### src/rtl/pipe_reg_hs.sv
// pipe_reg_hs: falling-edge valid/ready pipeline register with bubble-on-empty control.
// Define PIPE_REG_HS_SKID_EN for a two-entry skid build with a registered in_ready.
module pipe_reg_hs #(
   parameter int DATA_W = 32,
   parameter int CTRL_W = 10
) (
   input  logic              clk,
   input  logic              reset,
   input  logic              in_valid,
   output logic              in_ready,
   input  logic [DATA_W-1:0] in_data,
   input  logic [CTRL_W-1:0] in_ctrl,
   output logic              out_valid,
   input  logic              out_ready,
   output logic [DATA_W-1:0] out_data,
   output logic [CTRL_W-1:0] out_ctrl,
   input  logic              flush,
   output logic [1:0]        occupancy
);
   typedef enum logic [1:0] {EMPTY = 2'd0, ONE = 2'd1, TWO = 2'd2} state_t;
   state_t            state;
   logic [DATA_W-1:0] head_data;
   logic [CTRL_W-1:0] head_ctrl;
   logic              accept;
   logic              consume;
   assign out_valid = state != EMPTY;
   assign out_data  = head_data;
   assign out_ctrl  = out_valid ? head_ctrl : '0;
   assign occupancy = state;
   assign accept    = in_valid && in_ready;
   assign consume   = out_valid && out_ready;
`ifdef PIPE_REG_HS_SKID_EN
   logic [DATA_W-1:0] skid_data;
   logic [CTRL_W-1:0] skid_ctrl;
   logic              ready_q;
   assign in_ready = ready_q;
   // ready_q tracks (state != TWO) so upstream never sees out_ready combinationally
   always_ff @(negedge clk or negedge reset)
      if (!reset) begin
         state     <= EMPTY;
         head_data <= '0;
         head_ctrl <= '0;
         skid_data <= '0;
         skid_ctrl <= '0;
         ready_q   <= 1'b1;
      end else if (flush) begin
         state   <= EMPTY;
         ready_q <= 1'b1;
      end else
         case (state)
            EMPTY: if (accept) begin
               head_data <= in_data;
               head_ctrl <= in_ctrl;
               state     <= ONE;
            end
            ONE: if (accept && consume) begin
               head_data <= in_data;
               head_ctrl <= in_ctrl;
            end else if (accept) begin
               skid_data <= in_data;
               skid_ctrl <= in_ctrl;
               state     <= TWO;
               ready_q   <= 1'b0;
            end else if (consume)
               state <= EMPTY;
            TWO: if (consume) begin
               head_data <= skid_data;
               head_ctrl <= skid_ctrl;
               state     <= ONE;
               ready_q   <= 1'b1;
            end
            default: begin
               state   <= EMPTY;
               ready_q <= 1'b1;
            end
         endcase
`else
   assign in_ready = !out_valid || out_ready;
   always_ff @(negedge clk or negedge reset)
      if (!reset) begin
         state     <= EMPTY;
         head_data <= '0;
         head_ctrl <= '0;
      end else if (flush)
         state <= EMPTY;
      else
         case (state)
            EMPTY: if (accept) begin
               head_data <= in_data;
               head_ctrl <= in_ctrl;
               state     <= ONE;
            end
            ONE: if (accept) begin
               head_data <= in_data;
               head_ctrl <= in_ctrl;
            end else if (consume)
               state <= EMPTY;
            default: state <= EMPTY;
         endcase
`endif
endmodule

### config.mk
export PLATFORM = ihp-sg13g2
export DESIGN_NAME = pipe_reg_hs
export DESIGN_NICKNAME = d
export VERILOG_FILES = /design/src/rtl/pipe_reg_hs.sv
export SDC_FILE = /design/constraint.sdc
export NUM_CORES = 1
export LEC_CHECK = 0
export ABC_AREA = 1
export BUFFER_PORTS_ARGS = -buffer_cell sg13g2_buf_2
export CAP_MARGIN = 15
export CORE_MARGIN = 22
export CORE_UTILIZATION = 30
export DETAILED_ROUTE_END_ITERATION = 6
export GPL_ROUTABILITY_DRIVEN = 0
export PLACE_DENSITY = 0.57
export SYNTH_ARGS = -nofsm -noshare
export SYNTH_HDL_FRONTEND = slang
export SYNTH_SLANG_ARGS = --single-unit
export TNS_END_PERCENT = 30
### constraint.sdc
create_clock -name clk -period 1.3 [get_ports clk]
set_input_delay 0.065 -clock clk [delete_from_list [all_inputs] [get_ports clk]]
set_output_delay 0.065 -clock clk [all_outputs]
set_load 0.05 [all_outputs]
# Word-level counts from Yosys, hierarchy flattened
# Index checks and enable logic that the tools add are counted.
classes:
  add_sub_neg: 0
  mul: 0
  div_mod_pow: 0
  order_cmp: 0
  eq_ne: 4
  n_shift: 0
  n_mux: 6
  bitwise_logic: 1
  n_reduce_logical: 9
op_table:
  columns: ["op", "count"]
  rows:
  - ["10-bit 2-to-1 mux", 1]
  - ["3-bit != test, second input constant", 3]
  - ["2-bit 2-to-1 mux", 4]
  - ["3-bit AND reduction", 2]
  - ["2-bit case mux with 2 select lines", 1]
  - ["2-bit by 1-bit == test with 1-bit output, second input constant", 1]
  - ["1-bit logical AND", 2]
  - ["2-bit zero test", 1]
  - ["2-bit nonzero test", 1]
  - ["2-bit OR reduction", 1]
  - ["1-bit zero test", 1]
  - ["1-bit logical OR", 1]
  - ["1-bit NOT", 1]
word_totals:
  reg_bits: 44
  latch_bits: 0
  ramBits: 0
  rom_bits: 0
  in_bits: 47
  out_inout_bits: 46
  wordCells: 23
  memories: 0

# Longest topological paths before layout
# Gate-level depths: netlist of run 1.
depth:
  depth_word: 7
  depth_mapped: 7
  ltp_nobuf: 5

==> results of run 1 <==
-- through the flow --
stage | cell area (um2) | hold slack, ps
6_report | 6243 | 287.0
5_1_grt | 6243 | 298.7
4_1_cts | 5775 | 285.6
2_1_floorplan | 3841 | 265.7
3_5_place_dp | 5035 | 277.5
3_3_place_gp | 5035 | 275.2
-- what timing repair did --
action	4_1_cts	5_1_grt
setup endpoints to repair	25	45
setup buffers	2	2
gates resized for setup	47	70
pin swaps	1	1
gates cloned	0	0
-- final timing paths --
kind	start	end	slack (ps)	cells past startpoint
min reg2reg	head_ctrl[7]$_DFFE_NN0P_	head_ctrl[7]$_DFFE_NN0P_	290	2
max reg2reg	occupancy[0]$_DFFE_NN0P_	out_data[29]$_DFFE_NN0P_	320	9
min in group asynchronous	reset	out_data[18]$_DFFE_NN0P_	750	2
min	head_ctrl[7]$_DFFE_NN0P_	head_ctrl[7]$_DFFE_NN0P_	290	2
max	occupancy[0]$_DFFE_NN0P_	out_ctrl[1]	-160	5
max in group asynchronous	reset	out_data[10]$_DFFE_NN0P_	350	3
-- synthesized netlist by cell type --
master	number
nand2_2	81
dfrbpq_1	43
nand3_1	42
nand2_1	15
inv_1	12
buf_2	8
buf_8	6
buf_1	3
a21oi_1	1
inv_2	1
nor2_2	1
tielo	1
-- state kept, by name, indices dropped and copies added, names as in the netlist --
name and flops:
head_ctrl 10, out_data 32, occupancy 1
-- power by group through the flow --
stage                     sequential (uW)  combinational, uW  clock (uW)
after floorplan                      2330                258         144
after global placement               2100                770         144
after detailed placement             2100                779         144
after CTS                            2100                854         876
after global routing                 2160               1070         987
final                                2140               1010         865
-- layout by cell type, fill, tap and decap left out --
| cell type | instances |
|---|---|
| nand2_1 | 9 |
| nor2_2 | 1 |
| inv_1 | 49 |
| dfrbpq_1 | 28 |
| nand2_2 | 87 |
| a21oi_1 | 1 |
| dfrbpq_2 | 15 |
| buf_4 | 13 |
| tielo | 1 |
| buf_1 | 13 |
| buf_2 | 61 |
| buf_16 | 2 |
| nand3_1 | 42 |
| buf_8 | 60 |
| inv_2 | 11 |
-- kinds of logic after synthesis --
logic type	Yosys count	share of synthesized area, %
DFF	43	55.23
other	1	0.1903
AOI/OAI and AO/OA	1	0.2379
and+or+nand+nor	139	36.25
buffers and inverters	30	8.088
-- layer usage --
layer	routed length, um	share of wire [%]
Metal2	5170	55
Metal3	4069	44
Metal4	85	0.91
Metal5	0	0
-- cell type report --
cell class / instances / area share [%]
tie cells: 1 / 0.1162
multi-input cells: 140 / 22.64
clock inverters: 48 / 4.185
repair buffers: 140 / 35.43
clock buffers: 9 / 2.092
flip-flops and latches: 43 / 34.18
inverters: 12 / 1.366
-- worst max-delay path, delay by kind of cell (launching register included) --
family,cells,cell delay [ps]
simple gates,1,40
flops,1,200
buf+inv,4,280
==> out/results.tsv, run 1 <==
metric	value	unit
yosysUniqueCellTypes	12	
clock_latency	230	ps
rsz0062_at_grt	true	
yosys_warnings	1	
crit_chain	buf_8, buf_16, nand2_2, inv_2, buf_8	
worst-setup-path-type	register to primary output	
p_int	2915	uW
syn_inst	214	
ys_top_cells_by_area	dfrbpq_1 55%, nand2_2 23%, nand3_1 10%	
cts_tree	built	
tap_cells	0	
synth_area_leader_cell	dfrbpq_1	
tns	-1828	ps
setup_ws	-162.0	ps
syn_to_final_growth	63.70	%
grt.total_usage	5.184	%
drtIter0Drc	58	
hold_viol_final	0	
p_leak	0.4396	uW
start_util	30.98	%
finalCoreUtilization	50.71	%
worstMarginPinSlew	129.8	ps
metal3_usage	8.524	%
metal4_usage	0	%
synth_top_area_share	55.23	%
drv_cap	0	
failed_checks	negative setup slack	
grt_max_degree	9	
dp_hpwl	7.229	mm
hold_buffers	0	
drive_above_1_share	63.61	%
via_per_inst	4.575	
end_kind	primary output	
hold_path.class	register to register	
pwr-share-comb	25.2	%
clk_pin_slew	30	ps
pre_cts_ws	-135.8	ps
drt-wirelength-per-cell	23.73	um
root_buffer	buf_4	
nets	437	
antenna_found_initial	0	
p_seq_share	53.3	%
gr-total-overflow	0	
cts_made_buffers	9	
worst_clock_skew	8.446	ps
area.sequential	2134	um2
crit_fanout	5	
core	12310	um2
synth_area	3814	um2
p_per_area	643.8	nW/um2
critPathLaunchType	register	
cp.arrival	1400	ps
crit_top_cell	buf_8	
layout.cells.non_filler	393	
clkPwrFrac	21.5	%
fillers	736	
cp.required	1240	ps
drtAntennaViolNets	0	
routed-via-count	1798	
synth-seq-cells	43	
cts.path.max_buffers	2	
die_width	156.8	um
cpMaxStageDelayCell	dfrbpq_2	
grt_busiest_layer	Metal2	
p_total	4020	uW
finalMaxSlewViolations	0	
grt_pass1_vias	2032	
dp.cells	333	
drc	0	
avgSynthCellArea	17.82	um2
relSlewSlack	94.82	%
die_h	156.8	um
use_metal2	12.69	%
switching_share	27.46	%
p_sw	1104	uW
wl	9.325	mm
dr.pass1.iters	4	
grt_pass1_wl	13.74	mm
multi_input_area	1413	um2
cts.sink_count	43	
num_io_pins	93	
syn-num-nets	261	
h-tree-depth	3	
setup_viol	13	
diodes	0	
ir_drop	6.560	mV
status	finished, violations left	
die_area	24570	um2
fp-row-count	29	
drv_fanout	0	
port_buffers	91	
max_stage_delay	200	ps
ys_seq_area_share	55.23	%
(Power assumes the default switching activity.)
==> inputs of run 2 (changes only) <==
--- a/config.mk
+++ b/config.mk
@@ -8,6 +8,7 @@
 export ABC_AREA = 1
 export BUFFER_PORTS_ARGS = -buffer_cell sg13g2_buf_2
 export CAP_MARGIN = 15
+export CORE_ASPECT_RATIO = 0.6
 export CORE_MARGIN = 22
 export CORE_UTILIZATION = 30
 export DETAILED_ROUTE_END_ITERATION = 6
==> out/results.tsv, run 2 (same netlist as run 1, synthesis figures left out) <==
metric	value	unit
worstMarginPinSlew	158.1	ps
multi_input_area	1421	um2
routed-via-count	1858	
cts_made_buffers	9	
num_io_pins	93	
drv_cap	0	
drc	0	
core	12090	um2
start_util	31.53	%
drv_fanout	0	
end_kind	primary output	
wl	9.696	mm
dr.pass1.iters	4	
critPathLaunchType	register	
antenna_found_initial	0	
rsz0062_at_grt	true	
relSlewSlack	93.69	%
hold_viol_final	0	
worst_clock_skew	3.937	ps
cts_tree	built	
setup_ws	-158.0	ps
tap_cells	0	
die_area	24900	um2
final_cell_mix	89 x nand2_2, 61 x buf_2, 49 x inv_1, 44 x buf_8	
hold_buffers	0	
critPathTopFamily	buffers and inverters	
drt-wirelength-per-cell	24.48	um
p_leak	0.4253	uW
root_buffer	buf_8	
crit_chain	buf_8, buf_16, nand2_1, inv_2, buf_8	
nets	440	
largest_register_ffs	32	
crit_buf_inv	4	
grt.total_usage	5.303	%
drive_above_1_share	58.33	%
cp.required	1240	ps
pre_cts_ws	-297.9	ps
clock_latency	210	ps
die_width	189.6	um
setup_viol	13	
port_buffers	91	
die_h	131.3	um
design_area	6082	um2
cts.sink_count	43	
syn_to_final_growth	59.47	%
placed_area	5037	um2
drtIter0Drc	44	
grt_pass1_wl	14.68	mm
diodes	0	
gr-total-overflow	0	
finalMaxSlewViolations	0	
drtAntennaViolNets	0	
fp-row-count	22	
dp_hpwl	7.621	mm
fillers	743	
cts.path.max_buffers	2	
area.sequential	2108	um2
p_total	4177	uW
grt_pass1_vias	2161	
cpMaxStageDelayCell	dfrbpq_2	
crit_fanout	8	
grt_max_degree	9	
status	finished, violations left	
ir_drop	21.13	mV
cp.arrival	1390	ps
max_stage_delay	190	ps
worst-setup-path-type	register to primary output	
h-tree-depth	3	
hold_path.class	register to register	
layout_commonest_cell	nand2_2	
via_per_inst	4.692	
p_per_area	686.8	nW/um2
crit_top_cell	buf_8	
clk_pin_slew	20	ps
failed_checks	negative setup slack	
run 2: cell count changes in the layout (fill, tap and decap cells not counted), moves of 8 or more:
cell	change
buf_4	+8
dfrbpq_1	+14
buf_8	-16
dfrbpq_2	-14
buf_1	+10
run 2: area by class of cell:
type / instances / area share, %
Sequential cell: 43 / 34.67
Clock buffer: 9 / 3.490
Inverter: 12 / 1.402
Timing Repair Buffer: 143 / 32.67
Clock inverter: 48 / 4.296
Multi-Input combinational cell: 140 / 23.36
Tie cell: 1 / 0.1193
run 2: stage by stage:
stage                     TNS (ps)  hold WS (ps)  cells  util (%)
final                        -1712         281.9    396     50.29
after detailed placement     -6816         277.2    333     41.64
after CTS                    -1866         284.8    389     47.82
after global routing         -2391         291.6    396     50.29
after global placement       -5409         275.2    332     41.58
after floorplan             -202.3         265.7    214         -
run 2: path summary, 6_finish.rpt:
| kind | startpoint | endpoint | slack (ps) | cells after the start |
|---|---|---|---|---|
| worst max-delay path | occupancy[0]$_DFFE_NN0P_ | out_ctrl[2] | -160 | 5 |
| worst min-delay path | out_data[23]$_DFFE_NN0P_ | out_data[23]$_DFFE_NN0P_ | 280 | 2 |
| worst max register to register | occupancy[0]$_DFFE_NN0P_ | out_data[8]$_DFFE_NN0P_ | 470 | 6 |
| worst min register to register | out_data[23]$_DFFE_NN0P_ | out_data[23]$_DFFE_NN0P_ | 280 | 2 |
| max in group asynchronous | reset | out_data[20]$_DFFE_NN0P_ | 360 | 3 |
| min in group asynchronous | reset | head_ctrl[0]$_DFFE_NN0P_ | 770 | 2 |
run 2: power breakdown:
group          internal, uW  total (uW)  switching, uW
clock                   624        1150            530
combinational           409         913            504
sequential             2020        2110           93.0
run 2: metal layers:
metal / global-route usage, % / routed length (um)
Metal4: 0 / 19
Metal5: 0 / 0
Metal2: 10.97 / 4592
Metal3: 10.26 / 5084
run 2: timing repair:
action | CTS | global route
pin swaps | 1 | 1
setup buffers | 1 | 7
gates resized for setup | 39 | 39
setup endpoints to repair | 22 | 41
run 2: worst reg2reg max path: stages, from the launching register on:
cell,delay [ps]
dfrbpq_2,190
nand2_2,60
buf_1,80
buf_1,90
buf_2,120
nand3_1,120
nand2_2,50
==> inputs of run 3 (changes only) <==
--- a/config.mk
+++ b/config.mk
@@ -8,12 +8,14 @@
 export ABC_AREA = 1
 export BUFFER_PORTS_ARGS = -buffer_cell sg13g2_buf_2
 export CAP_MARGIN = 15
+export CELL_PAD_IN_SITES_DETAIL_PLACEMENT = 1
+export CELL_PAD_IN_SITES_GLOBAL_PLACEMENT = 1
 export CORE_ASPECT_RATIO = 0.6
 export CORE_MARGIN = 22
 export CORE_UTILIZATION = 30
 export DETAILED_ROUTE_END_ITERATION = 6
 export GPL_ROUTABILITY_DRIVEN = 0
-export PLACE_DENSITY = 0.57
+export PLACE_DENSITY = 0.7
 export SYNTH_ARGS = -nofsm -noshare
 export SYNTH_HDL_FRONTEND = slang
 export SYNTH_SLANG_ARGS = --single-unit
==> out/results.tsv, run 3 (same netlist as run 1, synthesis figures left out) <==
metric	value	unit
drtAntennaViolNets	0	
hold_path.class	register to register	
largest_register_ffs	32	
design_area	6374	um2
crit_buf_inv	3	
cts_tree	built	
p_per_area	669.1	nW/um2
die_area	24900	um2
placed_area	5055	um2
critPathTopFamily	buffers and inverters	
drc	0	
worstMarginPinSlew	118.9	ps
core	12090	um2
h-tree-depth	3	
wl	10.50	mm
path_depth	4	
crit_chain	buf_8, nand2_2, inv_2, buf_8	
p_leak	0.3916	uW
via_per_inst	4.771	
rsz0062_at_grt	true	
grt_pass1_vias	2186	
gr-total-overflow	0	
dp_hpwl	7.766	mm
cts.path.max_buffers	2	
start_util	31.53	%
status	finished, violations left	
crit_fanout	8	
drive_above_1_share	62.60	%
crit_top_cell	buf_8	
cts_made_buffers	9	
num_io_pins	93	
grt_pass1_wl	15.24	mm
drv_fanout	0	
port_buffers	91	
grt_max_degree	9	
clk_pin_slew	20	ps
critPathLaunchType	register	
tap_cells	0	
drtIter0Drc	46	
failed_checks	negative setup slack	
max_stage_delay	210	ps
diodes	0	
worst-setup-path-type	register to primary output	
die_width	189.6	um
clock_latency	210	ps
drv_cap	0	
dr.pass1.iters	4	
nets	437	
hold_viol_final	0	
fillers	810	
die_h	131.3	um
worst_clock_skew	8.123	ps
cts.sink_count	43	
finalMaxSlewViolations	0	
end_kind	primary output	
final_cell_mix	91 x nand2_2, 62 x buf_2, 51 x buf_8, 48 x inv_1, 42 x nand3_1	
setup_ws	-130.5	ps
routed-via-count	1875	
cp.required	1240	ps
grt.total_usage	5.530	%
setup_viol	13	
relSlewSlack	95.26	%
cpMaxStageDelayCell	dfrbpq_2	
root_buffer	buf_8	
drt-wirelength-per-cell	26.70	um
fp-row-count	22	
layout_commonest_cell	nand2_2	
antenna_found_initial	0	
syn_to_final_growth	67.13	%
reg2regPathDepth	8	
fin_hold_ws	283.9	ps
worstHoldPathCells	2	
cp.arrival	1370	ps
ir_drop	8.235	mV
[run 3: cell count changes in the layout (fill, tap and decap cells not counted), sizes merged]
cell,previous run,this run
buf,152,149
[run 3: layout make-up]
class	instances	area, um2	area share, %
Clock buffer	9	212.3	3.330
Sequential cell	43	2110	33.11
Inverter	12	97.98	1.537
Timing Repair Buffer	140	2257	35.41
Tie cell	1	7.258	0.1139
Clock inverter	48	261.3	4.099
Multi-Input combinational cell	140	1428	22.40
[run 3: metal layers]
layer / wire, um / vias to the layer above / GRT usage [%] / share of wire [%]
Metal1: - / 1057 / - / -
Metal2: 5348 / 809 / 12.17 / 51
Metal3: 5094 / 9 / 10.13 / 49
Metal4: 52 / 0 / 0 / 0.50
Metal5: 0 / - / 0 / 0
[run 3: worst register-to-register path: cells and delay by family (launching register included)]
kind	cells	stage delay (ps)
flops	1	210
simple gates	4	230
buf+inv	4	350
[run 3: where the power goes]
group / switching [uW] / internal [uW] / total, uW
Sequential: 97.4 / 2020 / 2110
Clock: 552 / 625 / 1180
Combinational: 518 / 455 / 973
[run 3: repair_timing]
action / CTS / global route
hold buffers: 0 / 0
resized for setup: 40 / 66
endpoints found under the setup margin: 14 / 71
endpoints found under the hold margin: 0 / 0
pin swaps: 1 / 6
setup buffers: 2 / 5
[run 3: stage by stage]
step	utilization, %	setup TNS [ps]	total power [uW]	instances	setup WS [ps]
final	52.70	-1207	4265	393	-130.5
after global routing	52.70	-1991	4470	393	-177.1
after CTS	47.81	-1231	4130	388	-127.4
after global placement	41.79	-7089	3028	331	-198.2
after floorplan	-	-202.3	2731	214	-6.321
after detailed placement	41.79	-6425	3042	331	-187.4
[run 3: final timing paths]
kind	startpoint	end	slack (ps)
worst max register to register	occupancy[0]$_DFFE_NN0P_	out_data[19]$_DFFE_NN0P_	380
worst max-delay path	occupancy[0]$_DFFE_NN0P_	out_ctrl[1]	-130
worst min register to register	out_data[9]$_DFFE_NN0P_	out_data[9]$_DFFE_NN0P_	280
max in group asynchronous	reset	out_data[4]$_DFFE_NN0P_	330
worst min-delay path	out_data[9]$_DFFE_NN0P_	out_data[9]$_DFFE_NN0P_	280
min in group asynchronous	reset	out_data[26]$_DFFE_NN0P_	710
